[src/rtl/qspi_seq_pkg.sv]
// Shared encodings for the flash operation sequencer: FSM states, command
// phases, command-engine select values and completion status codes.
package qspi_seq_pkg;

  // Top-level sequencer states.
  typedef enum logic [2:0] {
    StIdle,
    StIssue,
    StWait,
    StGap,
    StDone
  } seq_state_e;

  // Which engine command the sequencer is currently working on.
  typedef enum logic [1:0] {
    PhWren,
    PhMain,
    PhPoll
  } seq_phase_e;

  // Command-select values steering the upstream opcode/length mux.
  localparam logic [1:0] CE_SEL_MAIN = 2'd0;
  localparam logic [1:0] CE_SEL_WREN = 2'd1;
  localparam logic [1:0] CE_SEL_RDSR = 2'd2;

  // Completion status codes.
  localparam logic [1:0] ST_OK      = 2'd0;
  localparam logic [1:0] ST_TIMEOUT = 2'd1;
  localparam logic [1:0] ST_ABORT   = 2'd2;
  localparam logic [1:0] ST_FAIL    = 2'd3;

  // Operation kinds; any other value behaves as a single command.
  localparam logic [1:0] KIND_SINGLE = 2'd0;
  localparam logic [1:0] KIND_WRITE  = 2'd1;
  localparam logic [1:0] KIND_POLL   = 2'd2;

  // Map a phase onto the engine command select.
  function automatic logic [1:0] phase_to_sel(input seq_phase_e ph);
    logic [1:0] sel;
    sel = CE_SEL_MAIN;
    if (ph == PhWren) begin
      sel = CE_SEL_WREN;
    end else if (ph == PhPoll) begin
      sel = CE_SEL_RDSR;
    end
    return sel;
  endfunction

endpackage

[src/rtl/seq_gap_timer.sv]
// Loadable down-counter with a zero flag. Spaces out successive status polls.
module seq_gap_timer #(
  parameter int unsigned Width = 6
) (
  input  logic             clk,
  input  logic             rst_n,
  input  logic             i_load,
  input  logic [Width-1:0] i_load_val,
  input  logic             i_dec,
  output logic             o_zero
);

  logic [Width-1:0] r_cnt;

  // Load takes priority; decrement stops at zero.
  always_ff @(posedge clk or negedge rst_n) begin
    if (!rst_n) begin
      r_cnt <= '0;
    end else if (i_load) begin
      r_cnt <= i_load_val;
    end else if (i_dec && (r_cnt != '0)) begin
      r_cnt <= r_cnt - Width'(1);
    end
  end

  assign o_zero = (r_cnt == '0);

endmodule

[src/rtl/flash_op_seq.sv]
// Multi-step flash operation sequencer. Runs WREN, the main command and
// repeated RDSR polls as separate command-engine commands from one start,
// finishing on WIP clear, flash fail, poll timeout or abort.
module flash_op_seq
  import qspi_seq_pkg::*;
#(
  parameter int unsigned POLL_GAP  = 64,
  parameter int unsigned TIMEOUT_W = 24,
  parameter int unsigned WIP_BIT   = 0,
  parameter int unsigned FAIL_BIT  = 5
) (
  input  logic                 clk,
  input  logic                 rst_n,
  input  logic                 op_start_i,
  input  logic [1:0]           op_kind_i,
  input  logic                 op_use_dma_i,
  input  logic [TIMEOUT_W-1:0] timeout_i,
  input  logic                 abort_i,
  output logic                 op_busy_o,
  output logic                 op_done_o,
  output logic [1:0]           op_status_o,
  output logic [TIMEOUT_W-1:0] poll_cnt_o,
  output logic                 ce_trigger_o,
  output logic                 ce_dma_en_o,
  output logic [1:0]           ce_sel_o,
  input  logic                 ce_busy_i,
  input  logic                 ce_cmd_done_i,
  input  logic [7:0]           sr_data_i
);

  // Gap counter must hold POLL_GAP-1.
  localparam int unsigned GapW = (POLL_GAP > 1) ? $clog2(POLL_GAP) : 1;

  seq_state_e           r_state;
  seq_phase_e           r_phase;
  logic                 r_kind_write;
  logic                 r_use_dma;
  logic [TIMEOUT_W-1:0] r_timeout;
  logic [TIMEOUT_W-1:0] r_poll_cnt;
  logic                 r_abort;
  logic                 r_busy;
  logic                 r_done;
  logic [1:0]           r_status;
  logic                 r_trigger;
  logic                 r_dma_en;
  logic [1:0]           r_sel;

  logic                 w_abort;
  logic [TIMEOUT_W-1:0] w_poll_cnt_inc;
  logic                 w_timeout_hit;
  logic                 w_sr_fail;
  logic                 w_sr_wip;
  logic                 w_gap_load;
  logic                 w_gap_dec;
  logic                 w_gap_zero;
  logic                 w_unused_sr;

  // Abort input counts in the same cycle it arrives, not only once latched.
  assign w_abort = r_abort | abort_i;

  // Saturating poll count and timeout test on the post-increment value.
  assign w_poll_cnt_inc = (&r_poll_cnt) ? r_poll_cnt : r_poll_cnt + TIMEOUT_W'(1);
  assign w_timeout_hit  = (r_timeout != '0) && (w_poll_cnt_inc == r_timeout);

  assign w_sr_fail   = sr_data_i[FAIL_BIT];
  assign w_sr_wip    = sr_data_i[WIP_BIT];
  assign w_unused_sr = ^sr_data_i;

  // Reload on every poll completion; only matters when the next state is GAP.
  assign w_gap_load = (r_state == StWait) && ce_cmd_done_i && (r_phase == PhPoll);
  assign w_gap_dec  = (r_state == StGap);

  seq_gap_timer #(
    .Width (GapW)
  ) u_gap_timer (
    .clk        (clk),
    .rst_n      (rst_n),
    .i_load     (w_gap_load),
    .i_load_val (GapW'(POLL_GAP - 1)),
    .i_dec      (w_gap_dec),
    .o_zero     (w_gap_zero)
  );

  // Sequencer FSM with registered engine and status outputs.
  always_ff @(posedge clk or negedge rst_n) begin
    if (!rst_n) begin
      r_state      <= StIdle;
      r_phase      <= PhWren;
      r_kind_write <= 1'b0;
      r_use_dma    <= 1'b0;
      r_timeout    <= '0;
      r_poll_cnt   <= '0;
      r_abort      <= 1'b0;
      r_busy       <= 1'b0;
      r_done       <= 1'b0;
      r_status     <= ST_OK;
      r_trigger    <= 1'b0;
      r_dma_en     <= 1'b0;
      r_sel        <= CE_SEL_MAIN;
    end else begin
      r_trigger <= 1'b0;
      r_done    <= 1'b0;
      if ((r_state != StIdle) && abort_i) begin
        r_abort <= 1'b1;
      end

      unique case (r_state)
        StIdle: begin
          if (op_start_i) begin
            r_kind_write <= (op_kind_i == KIND_WRITE);
            r_use_dma    <= op_use_dma_i;
            r_timeout    <= timeout_i;
            r_poll_cnt   <= '0;
            r_abort      <= 1'b0;
            r_status     <= ST_OK;
            r_busy       <= 1'b1;
            r_state      <= StIssue;
            if (op_kind_i == KIND_WRITE) begin
              r_phase <= PhWren;
            end else if (op_kind_i == KIND_POLL) begin
              r_phase <= PhPoll;
            end else begin
              r_phase <= PhMain;
            end
          end
        end

        StIssue: begin
          if (w_abort) begin
            r_status <= ST_ABORT;
            r_done   <= 1'b1;
            r_state  <= StDone;
          end else if (!ce_busy_i) begin
            r_trigger <= 1'b1;
            r_sel     <= phase_to_sel(r_phase);
            r_dma_en  <= (r_phase == PhMain) && r_use_dma;
            r_state   <= StWait;
          end
        end

        StWait: begin
          if (ce_cmd_done_i) begin
            if (r_phase == PhPoll) begin
              r_poll_cnt <= w_poll_cnt_inc;
            end
            if (w_abort) begin
              // Abort overrides whatever the completing command decided.
              r_status <= ST_ABORT;
              r_done   <= 1'b1;
              r_state  <= StDone;
            end else if (r_phase == PhWren) begin
              r_phase <= PhMain;
              r_state <= StIssue;
            end else if (r_phase == PhMain) begin
              if (r_kind_write) begin
                r_phase <= PhPoll;
                r_state <= StIssue;
              end else begin
                r_status <= ST_OK;
                r_done   <= 1'b1;
                r_state  <= StDone;
              end
            end else if (w_sr_fail) begin
              r_status <= ST_FAIL;
              r_done   <= 1'b1;
              r_state  <= StDone;
            end else if (!w_sr_wip) begin
              r_status <= ST_OK;
              r_done   <= 1'b1;
              r_state  <= StDone;
            end else if (w_timeout_hit) begin
              r_status <= ST_TIMEOUT;
              r_done   <= 1'b1;
              r_state  <= StDone;
            end else begin
              r_state <= StGap;
            end
          end
        end

        StGap: begin
          if (w_abort) begin
            r_status <= ST_ABORT;
            r_done   <= 1'b1;
            r_state  <= StDone;
          end else if (w_gap_zero) begin
            r_state <= StIssue;
          end
        end

        StDone: begin
          r_busy   <= 1'b0;
          r_sel    <= CE_SEL_MAIN;
          r_dma_en <= 1'b0;
          r_state  <= StIdle;
        end

        default: begin
          r_state <= StIdle;
        end
      endcase
    end
  end

  assign op_busy_o    = r_busy;
  assign op_done_o    = r_done;
  assign op_status_o  = r_status;
  assign poll_cnt_o   = r_poll_cnt;
  assign ce_trigger_o = r_trigger;
  assign ce_dma_en_o  = r_dma_en;
  assign ce_sel_o     = r_sel;

endmodule
[config.mk]
export PLATFORM = asap7
export DESIGN_NAME = flash_op_seq
export DESIGN_NICKNAME = d
export VERILOG_FILES = /design/src/rtl/qspi_seq_pkg.sv /design/src/rtl/seq_gap_timer.sv /design/src/rtl/flash_op_seq.sv
export SDC_FILE = /design/constraint.sdc
export NUM_CORES = 1
export LEC_CHECK = 0
export BUFFER_PORTS_ARGS = -buffer_cell BUFx2_ASAP7_75t_R
export CORE_ASPECT_RATIO = 1.75
export CORE_MARGIN = 1
export CORE_UTILIZATION = 53
export CORNER = BC
export CTS_CLUSTER_SIZE = 16
export DETAILED_ROUTE_END_ITERATION = 10
export HOLD_SLACK_MARGIN = 12.0
export PLACE_DENSITY_LB_ADDON = 0.12
export SYNTH_ARGS = -nofsm -noshare
export SYNTH_HDL_FRONTEND = slang
export SYNTH_HIERARCHICAL = 1
export SYNTH_MINIMUM_KEEP_SIZE = 0
export SYNTH_SLANG_ARGS = --single-unit
[constraint.sdc]
# times in ps, capacitances in fF
create_clock -name clk -period 295 [get_ports clk]
set_clock_uncertainty 15 [all_clocks]
set_input_delay 59 -clock clk [delete_from_list [all_inputs] [get_ports clk]]
set_output_delay 59 -clock clk [all_outputs]
set_load 3 [all_outputs]
==> results of run 1 <==
==> cell families after synthesis <==
kind of cell,Yosys count,synth area share [%]
other,2,0.121
AOI/OAI and AO/OA,177,27.2
and+or+nand+nor,174,23.0
DFF,70,36.6
xor gates and xnor gates,28,6.22
buffers and inverters,86,6.78
==> power by group through the flow <==
stage	logic (uW)	registers (uW)	clock network [uW]
after floorplan	748	585	0
after global placement	855	607	0
after detailed placement	868	611	0
after CTS	879	602	249
after global routing	918	610	261
final	886	604	249
==> stage by stage <==
step	hold slack (ps)	worst slack [ps]	area, sq um	instances	TNS, ps
6_report	17.4	-42.8	93.5	896	-230
5_1_grt	14.7	-47.7	93.5	896	-258
4_1_cts	15.6	-42.5	93.3	895	-224
3_5_place_dp	23.7	-39.3	89.5	850	-210
3_3_place_gp	23.2	-36.1	89.5	850	-192
2_1_floorplan	21.8	-34.9	75.8	611	-195
==> registers in the layout, indices dropped and copies added (netlist names) <==
register / count
op_status_o: 2
r_state: 3
ce_dma_en_o: 1
r_timeout: 24
r_kind_write: 1
op_done_o: 1
r_phase: 2
ce_trigger_o: 1
op_busy_o: 1
poll_cnt_o: 24
u_gap_timer/r_cnt: 6
r_use_dma: 1
ce_sel_o: 2
r_abort: 1
==> per-layer routing <==
metal  global-route usage [%]  vias to the layer above  part of all wire (%)
M7                          0                        -                     0
M6                          0                        0                     0
M5                       3.61                        0                   3.6
M4                       2.54                       54                   7.3
M3                       30.3                      388                    61
M2                       20.4                     3378                    28
M1                          -                     2309                     -
==> worst max path at each step <==
stage / startpoint / end / depth (start not counted)
after CTS: poll_cnt_o[2] / op_done_o / 10
after global routing: poll_cnt_o[3] / op_done_o / 10
after detailed placement: poll_cnt_o[4] / r_state[2] / 10
final: poll_cnt_o[4] / op_done_o / 10
after global placement: poll_cnt_o[4] / op_done_o / 10
after floorplan: poll_cnt_o[0] / op_status_o[0] / 13
==> placed cells by master (no fill, tap or decap), types with 2 or more instances in the layout <==
cell and instances:
XNOR2x2 23, NAND3x1 3, BUFx4 9, INVx1 58, OR3x1 18, TIEHIx1 76
OAI22x1 5, OA211x2 11, AOI22x1 6, AO32x1 15, OR4x1 14, OA22x2 3
NOR3x1 5, INVx5 3, INVx3 3, AND3x1 14, DFFASRHQNx1 70, AOI21x1 8
XOR2x2 4, BUFx2 95, BUFx6f 5, AND4x2 3, AO21x1 72, OR2x2 15
NAND2x1 26, AND4x1 8, AOI211x1 8, BUFx3 85, OA21x2 23, AO21x2 3
OAI21x1 12, OR5x1 7, AO31x2 2, OR4x2 2, NOR2x1 38, AND2x2 17
AO221x1 4
==> repair_timing <==
item                       CTS  global route
hold buffers                28             0
pin swaps                    5             4
setup buffers                0             1
gates resized for setup      2             2
hold endpoints to repair    45             0
setup endpoints to repair    6             6
gates cloned                 1             0
==> worst min-delay path, delay by kind of cell <==
| family | cells | cell delay, ps |
|---|---|---|
| buffers and inverters | 1 | 15 |
| AOI/OAI and AO/OA | 2 | 20 |
==> final cells by class <==
| cell class | count | area (sq um) |
|---|---|---|
| Tap cell | 112 | 3.27 |
| Sequential cell | 70 | 26.5 |
| Inverter | 58 | 2.54 |
| Multi-Input combinational cell | 379 | 41.1 |
| Fill cell | 742 | 39.6 |
| Tie cell | 76 | 3.32 |
| Clock buffer | 10 | 1.09 |
| Clock inverter | 6 | 0.525 |
| Timing Repair Buffer | 185 | 15.1 |
==> results.py, run 1 <==
metrics = {
    "routing": {
        "via_per_inst": 6.84,
        "drt-m2-wl_um": 524,
        "m3WireLength_um": 1120,
        "ant_nets": 0,
        "dr.pass1.iters": 4,
        "routed_wl_um": 1850,
        "wl_per_cell_um": 2.06,
        "route.m4.wl_um": 135,
        "route.detailed.drc": 0,
        "drt_iter0_drc": 145,
        "via_count": 6129,
    },
    "floorplanning": {
        "die_height_um": 17.5,
        "core_region_area_sq_um": 133,
        "num_rows": 56,
        "die-width_um": 10.8,
        "start_util_pct": 54.4,
        "dieArea_sq_um": 189,
        "num_io_pins": 73,
    },
    "critical_path": {
        "critPathKind": "reg2reg",
        "required_ps": 313,
        "setup.worst_path.start_class": "flip-flop",
        "reg2reg_to": "op_done_o",
        "path_cells": "OR5x1 -> BUFx2 -> NOR2x1 -> XNOR2x2 -> OR5x1 -> OA211x2 -> AO211x2 -> OR4x1 -> NAND2x1 -> AO21x2",
        "cp_top_family": "simple AND/OR/NAND/NOR gates",
        "cpMaxStageDelayCell": "OR5x1",
        "critPathBufInv": 1,
        "slowest_delay_ps": 46,
        "crit_top_cell": "OR5x1",
        "path_max_fanout": 5,
        "cp.arrival_ps": 356,
        "reg2regPathDepth": 10,
        "rr_startpoint": "poll_cnt_o[4]",
        "r2r_slack_ps": -43,
        "cp-end-kind": "flip-flop",
    },
    "timing": {
        "max_freq_ghz": 2.96,
        "relSlewSlack_pct": 69.0,
        "setup_violations": 6,
        "period_share_pct": 115,
        "fin_crit_ps": 338,
        "drv_slew": 0,
        "rsz0062_at_grt": "true",
        "finalHoldViolations": 0,
        "timing.final.ws_setup_ps": -42.8,
        "max_slew.worst_pin.slew_ps": 99.3,
    },
    "pwr": {
        "p_comb_share_pct": 51.0,
        "finalPower_uw": 1740,
        "power_switching_uw": 734,
        "power.internal_uw": 1010,
        "swShare_pct": 42.2,
        "peakVddDrop_mv": 5.61,
        "clkPwrFrac_pct": 14.3,
        "cellPowerDensity_nw_per_um2": 18600,
        "leakagePower_uw": 0.0566,
        "p_seq_share_pct": 34.7,
    },
    "cells_and_area": {
        "fin_nets": 820,
        "final_core_util_pct": 70.2,
        "antenna_cells": 0,
        "syn2layout_area_growth_pct": 29.0,
        "drive_gt1_share_pct": 40.1,
    },
    "grt": {
        "grt.overflow.total": 0,
        "grt_max_degree": 47,
        "grt_pass1_vias": 5917,
        "track_usage_pct": 11.9,
        "grt_pass1_wl_um": 2880,
    },
    "worst_hold_path": {
        "hp-class": "in2reg",
        "holdPathStages": 3,
        "min_from": "op_start_i",
        "whs_endpoint": "r_state[0]",
    },
    "clock_network": {
        "cts_tree": "done",
        "htree_levels": 3,
        "cts.sinks": 70,
        "cts.path.max_buffers": 2,
        "root_buffer": "BUFx4",
        "clkTransAtPathRegs_ps": 20,
        "cts_inserted_buffers": 9,
        "clk_latency_ps": 49,
    },
    "synthesis": {
        "yosysMostFrequentCell": "AO21x1",
        "yosysWarnings": 33,
        "syn_inst": 537,
        "syn_avg_cell_area_sq_um": 0.135,
        "async_flop_share_pct": 100,
        "synth_area_leader_cell": "DFFASRHQNx1",
        "synth_top_area_share_pct": 36.6,
        "dominantRegCellSynth": "DFFASRHQNx1",
        "ys_ff_latch": 70,
        "synth.distinct_cells": 42,
        "synthTopCellsByCount": "AO21x1, DFFASRHQNx1, INVx1",
        "netlist_area_sq_um": 72.5,
        "ys_seq_area_share_pct": 36.6,
        "synthTopCellsByArea": "DFFASRHQNx1, AO21x1, XNOR2x2",
    },
    "placement": {
        "dp_hpwl_um": 1450,
        "port-buffer-count": 66,
        "gp_congestion": 0.611,
    },
    "outcome": {
        "status": "complete, but fails checks",
        "failed_checks": "negative setup slack",
    },
    "flow_run": {
        "cap_violations": 0,
    },
}
Note: power is estimated with default switching activity, not from simulation.
==> run 2, diff against run 1 <==
CORE_UTILIZATION = 54   (was 53)
CTS_BUF_LIST = BUFx8_ASAP7_75t_R   (was default)
==> results.py, run 2 (synthesized netlist as in run 1, its figures left out) <==
metrics = {
    "routing": {
        "via_count": 6019,
        "route.m4.wl_um": 149,
        "route.detailed.drc": 0,
        "m3WireLength_um": 1090,
        "via_per_inst": 6.92,
        "routed_wl_um": 1830,
        "drt_iter0_drc": 144,
        "ant_nets": 0,
        "wl_per_cell_um": 2.11,
        "dr.pass1.iters": 4,
        "drt-m2-wl_um": 510,
    },
    "pwr": {
        "peakVddDrop_mv": 6.74,
        "leakagePower_uw": 0.0566,
        "cellPowerDensity_nw_per_um2": 19400,
        "finalPower_uw": 1790,
    },
    "timing": {
        "relSlewSlack_pct": 67.3,
        "setup_violations": 6,
        "finalSetupTns_ps": -215,
        "finalHoldViolations": 0,
        "fin_crit_ps": 336,
        "rsz0062_at_grt": "true",
        "max_freq_ghz": 2.98,
        "drv_slew": 0,
        "timing.final.ws_setup_ps": -41.1,
        "max_slew.worst_pin.slew_ps": 105,
        "period_share_pct": 114,
    },
    "critical_path": {
        "crit_top_cell": "OR5x1",
        "setup.worst_path.end": "op_done_o",
        "cp-end-kind": "flip-flop",
        "cp.arrival_ps": 347,
        "rr_startpoint": "poll_cnt_o[0]",
        "critPathKind": "reg2reg",
        "reg2regPathDepth": 10,
        "path_cells": "OR5x1 -> BUFx6f -> OR4x2 -> OR3x1 -> OA21x2 -> XNOR2x2 -> OR5x1 -> OR4x1 -> NAND2x1 -> AO21x2",
        "r2r_slack_ps": -41,
        "reg2reg_to": "op_done_o",
        "required_ps": 306,
        "worstSetupPathDepth": 10,
        "slowest_delay_ps": 44,
        "setup.worst_path.start_class": "flip-flop",
        "crit_start": "poll_cnt_o[0]",
        "path_max_fanout": 7,
        "cpMaxStageDelayCell": "OR5x1",
        "cp_top_family": "simple AND/OR/NAND/NOR gates",
        "critPathBufInv": 1,
    },
    "grt": {
        "grt_max_degree": 71,
        "grt_pass1_wl_um": 2880,
        "grt.overflow.total": 0,
        "grt_pass1_vias": 5942,
        "track_usage_pct": 12.3,
    },
    "clock_network": {
        "cts_tree": "done",
        "cts.path.max_buffers": 2,
        "clk_latency_ps": 41,
        "cts.sinks": 70,
        "cts_inserted_buffers": 9,
        "root_buffer": "BUFx8",
        "clkTransAtPathRegs_ps": 14,
        "htree_levels": 3,
        "holdBufCountCts": 0,
    },
    "floorplanning": {
        "core_region_area_sq_um": 131,
        "num_rows": 56,
        "num_io_pins": 73,
        "start_util_pct": 55.1,
        "dieArea_sq_um": 186,
        "die-width_um": 10.8,
        "die_height_um": 17.3,
    },
    "cells_and_area": {
        "most-common-layout-cells": "BUFx3, TIEHIx1, AO21x1",
        "syn2layout_area_growth_pct": 27.3,
        "final_area_sq_um": 92.3,
        "layout_commonest_cell": "BUFx3",
        "nFillCells": 732,
        "drive_gt1_share_pct": 38.0,
        "fin_nets": 794,
        "finalNonFillerCells": 870,
        "antenna_cells": 0,
    },
    "placement": {
        "dpl-instance-area_sq_um": 89.6,
        "gp_congestion": 0.610,
        "dp_hpwl_um": 1440,
        "dp_cells": 850,
        "port-buffer-count": 66,
    },
    "outcome": {
        "failed_checks": "negative setup slack",
        "status": "complete, but fails checks",
    },
    "flow_run": {
        "cap_violations": 0,
    },
    "worst_hold_path": {
        "hp-class": "in2reg",
    },
}
run 2: cell count changes in the layout (fill, tap and decap cells not counted), sizes merged:
cell,delta
BUF,-26
run 2: final cells by class:
| type | count | area, sq um | area share, % |
|---|---|---|---|
| Multi-Input combinational cell | 379 | 41.1 | 44.6 |
| Sequential cell | 70 | 26.5 | 28.8 |
| Timing Repair Buffer | 159 | 13.3 | 14.4 |
| Tie cell | 76 | 3.32 | 3.60 |
| Tap cell | 112 | 3.27 | 3.54 |
| Inverter | 58 | 2.54 | 2.75 |
| Clock buffer | 10 | 1.75 | 1.90 |
| Clock inverter | 6 | 0.437 | 0.474 |
run 2: worst register-to-register path, delay by kind of cell (launching register included):
kind / cells / stage delay, ps
simple gates: 6 / 189
flops: 1 / 43
compound gates: 2 / 35
buf+inv: 1 / 21
xor+xnor: 1 / 19
run 2: how the worst min path moves through the flow:
stage                  startpoint             to  slack (ps)  cells after the start
floorplan            r_kind_write   r_kind_write          22                      1
global placement     r_kind_write   r_kind_write          23                      1
detailed placement   r_kind_write   r_kind_write          24                      1
CTS                  timeout_i[5]   r_timeout[5]          14                      2
global route        timeout_i[10]  r_timeout[10]          12                      2
finish               timeout_i[9]   r_timeout[9]          14                      2
run 2: what timing repair did:
action / 4_1_cts / 5_1_grt
resized for setup: 4 / 0
setup endpoints to repair: 6 / 6
setup buffers: 3 / 1
endpoints found under the hold margin: 0 / 0
pin swaps: 4 / 3
run 2: report_power, final:
group / switching (uW) / internal, uW / total (uW)
Combinational: 440 / 443 / 883
Clock: 144 / 162 / 306
Sequential: 146 / 459 / 605
Total: 730 / 1060 / 1790
run 2: through the flow:
stage	utilization (%)	setup slack (ps)	hold WS [ps]
floorplan	-	-34.9	21.8
global placement	68.2	-35.1	22.9
detailed placement	68.2	-37.5	23.5
CTS	70.1	-37.0	13.8
global route	70.2	-45.5	12.1
finish	70.2	-41.1	14.3
run 2: per-layer routing:
metal	up-vias	track usage, %	share of wire, %
M1	2257	-	-
M6	0	0	0
M3	368	29.8	59
M7	-	0	0
M2	3338	22.1	28
M4	56	2.78	8.1
M5	0	4.44	4.8
==> run 3, diff against run 2 <==
SETUP_SLACK_MARGIN = 30.0   (was default)
==> results.py, run 3 (synthesized netlist as in run 1, its figures left out) <==
metrics = {
    "timing": {
        "max_freq_ghz": 3.01,
        "drv_slew": 0,
        "finalHoldViolations": 0,
        "rsz0062_at_grt": "true",
        "relSlewSlack_pct": 66.4,
        "max_slew.worst_pin.slew_ps": 107,
        "setup_violations": 6,
        "timing.final.ws_setup_ps": -36.8,
        "period_share_pct": 112,
        "fin_crit_ps": 332,
    },
    "outcome": {
        "failed_checks": "negative setup slack",
        "status": "complete, but fails checks",
    },
    "floorplanning": {
        "die_height_um": 17.3,
        "dieArea_sq_um": 186,
        "start_util_pct": 55.1,
        "core_region_area_sq_um": 131,
        "die-width_um": 10.8,
        "num_rows": 56,
        "num_io_pins": 73,
    },
    "clock_network": {
        "clkTransAtPathRegs_ps": 14,
        "htree_levels": 3,
        "cts.path.max_buffers": 2,
        "cts_tree": "done",
        "cts.sinks": 70,
        "root_buffer": "BUFx8",
        "cts_inserted_buffers": 9,
        "clk_latency_ps": 42,
    },
    "routing": {
        "wl_per_cell_um": 2.12,
        "via_per_inst": 6.89,
        "via_count": 5932,
        "route.detailed.drc": 0,
        "ant_nets": 0,
        "dr.pass1.iters": 3,
        "drt_iter0_drc": 160,
        "routed_wl_um": 1820,
    },
    "flow_run": {
        "cap_violations": 0,
    },
    "critical_path": {
        "path_max_fanout": 6,
        "slowest_delay_ps": 42,
        "cp-end-kind": "flip-flop",
        "critPathBufInv": 2,
        "critPathKind": "reg2reg",
        "required_ps": 308,
        "cp_top_family": "simple AND/OR/NAND/NOR gates",
        "cp.arrival_ps": 344,
        "cpMaxStageDelayCell": "OR5x1",
        "path_cells": "OR5x1 -> BUFx3 -> OR3x1 -> BUFx3 -> NAND2x1 -> AND4x1 -> AOI211x1 -> OR5x1 -> OR4x1 -> NAND2x1 -> AO21x2",
        "setup.worst_path.start_class": "flip-flop",
    },
    "grt": {
        "grt_pass1_vias": 5767,
        "grt.overflow.total": 0,
        "grt_pass1_wl_um": 2790,
        "track_usage_pct": 12.1,
        "grt_max_degree": 56,
    },
    "pwr": {
        "leakagePower_uw": 0.0550,
        "p_seq_share_pct": 34.1,
        "p_comb_share_pct": 49.7,
        "peakVddDrop_mv": 6.28,
        "power_switching_uw": 716,
        "swShare_pct": 40.7,
        "finalPower_uw": 1760,
        "power.internal_uw": 1040,
        "clkPwrFrac_pct": 16.1,
        "cellPowerDensity_nw_per_um2": 19300,
    },
    "cells_and_area": {
        "antenna_cells": 0,
        "most-common-layout-cells": "BUFx3, TIEHIx1, AO21x1",
        "drive_gt1_share_pct": 37.1,
        "layout_commonest_cell": "BUFx3",
        "syn2layout_area_growth_pct": 25.9,
        "final_area_sq_um": 91.2,
        "nFillCells": 722,
        "fin_nets": 785,
        "multi_input_area_sq_um": 41.1,
        "final-seq-area_sq_um": 26.5,
    },
    "placement": {
        "gp_congestion": 0.604,
        "dp_hpwl_um": 1440,
        "dpl-instance-area_sq_um": 88.8,
        "port-buffer-count": 66,
    },
    "worst_hold_path": {
        "hp-class": "in2reg",
    },
}
run 3: final cells by class:
class                      count  share of cell area [%]
tap                          112                    3.58
multi-input combinational    379                    45.1
clock buffer                   9                    1.73
tie                           76                    3.64
sequential                    70                    29.1
clock inverter                 7                   0.447
inverter                      58                    2.81
timing repair buffer         150                    13.6
run 3: timing repair:
item | 4_1_cts | 5_1_grt
setup endpoints to repair | 6 | 6
pin swaps | 5 | 3
resized for setup | 3 | 0
hold buffers | 1 | 0
setup buffers | 2 | 1
endpoints found under the hold margin | 15 | 0
run 3: through the flow:
stage | setup WS [ps] | hold WS (ps) | std cells | TNS, ps | util, %
after floorplan | -34.9 | 21.8 | 611 | -195 | -
after global placement | -31.6 | 23.1 | 841 | -169 | 67.5
after detailed placement | -34.2 | 23.2 | 841 | -186 | 67.5
after CTS | -34.9 | 14.3 | 860 | -185 | 69.3
after global routing | -41.4 | 13.3 | 861 | -226 | 69.4
final | -36.8 | 13.9 | 861 | -197 | 69.4
run 3: worst register-to-register path, stage by stage, from the launching register on:
cell	delay (ps)
DFFASRHQNx1	42
OR5x1	42
BUFx3	22
OR3x1	29
BUFx3	20
NAND2x1	10
AND4x1	23
AOI211x1	13
OR5x1	36
OR4x1	36
NAND2x1	15
AO21x2	16
run 3: final timing paths:
kind | from | endpoint | slack (ps) | cells past startpoint
worst max-delay path | poll_cnt_o[4] | r_state[2] | -37 | 11
worst min-delay path | timeout_i[9] | r_timeout[9] | 14 | 2
worst max register to register | poll_cnt_o[4] | r_state[2] | -37 | 11
worst min register to register | r_kind_write | r_kind_write | 24 | 1
max in group asynchronous | rst_n | r_timeout[2] | 180 | 3
min in group asynchronous | rst_n | u_gap_timer/r_cnt[4] | 21 | 2
run 3: power by group through the flow:
| stage | combinational (uW) | sequential, uW | clock (uW) |
|---|---|---|---|
| 4_1_cts | 872 | 603 | 284 |
| 5_1_grt | 908 | 611 | 294 |
| 3_5_place_dp | 867 | 610 | 0 |
| 2_1_floorplan | 749 | 585 | 0 |
| 6_report | 876 | 601 | 284 |
| 3_3_place_gp | 856 | 606 | 0 |
run 3: per-layer routing:
metal,global-route usage [%],vias up,wire [um]
M3,28.4,335,1050
M1,-,2239,-
M2,21.4,3291,536
M5,5.12,0,103
M7,0,-,0
M4,3.09,67,134
M6,0,0,0
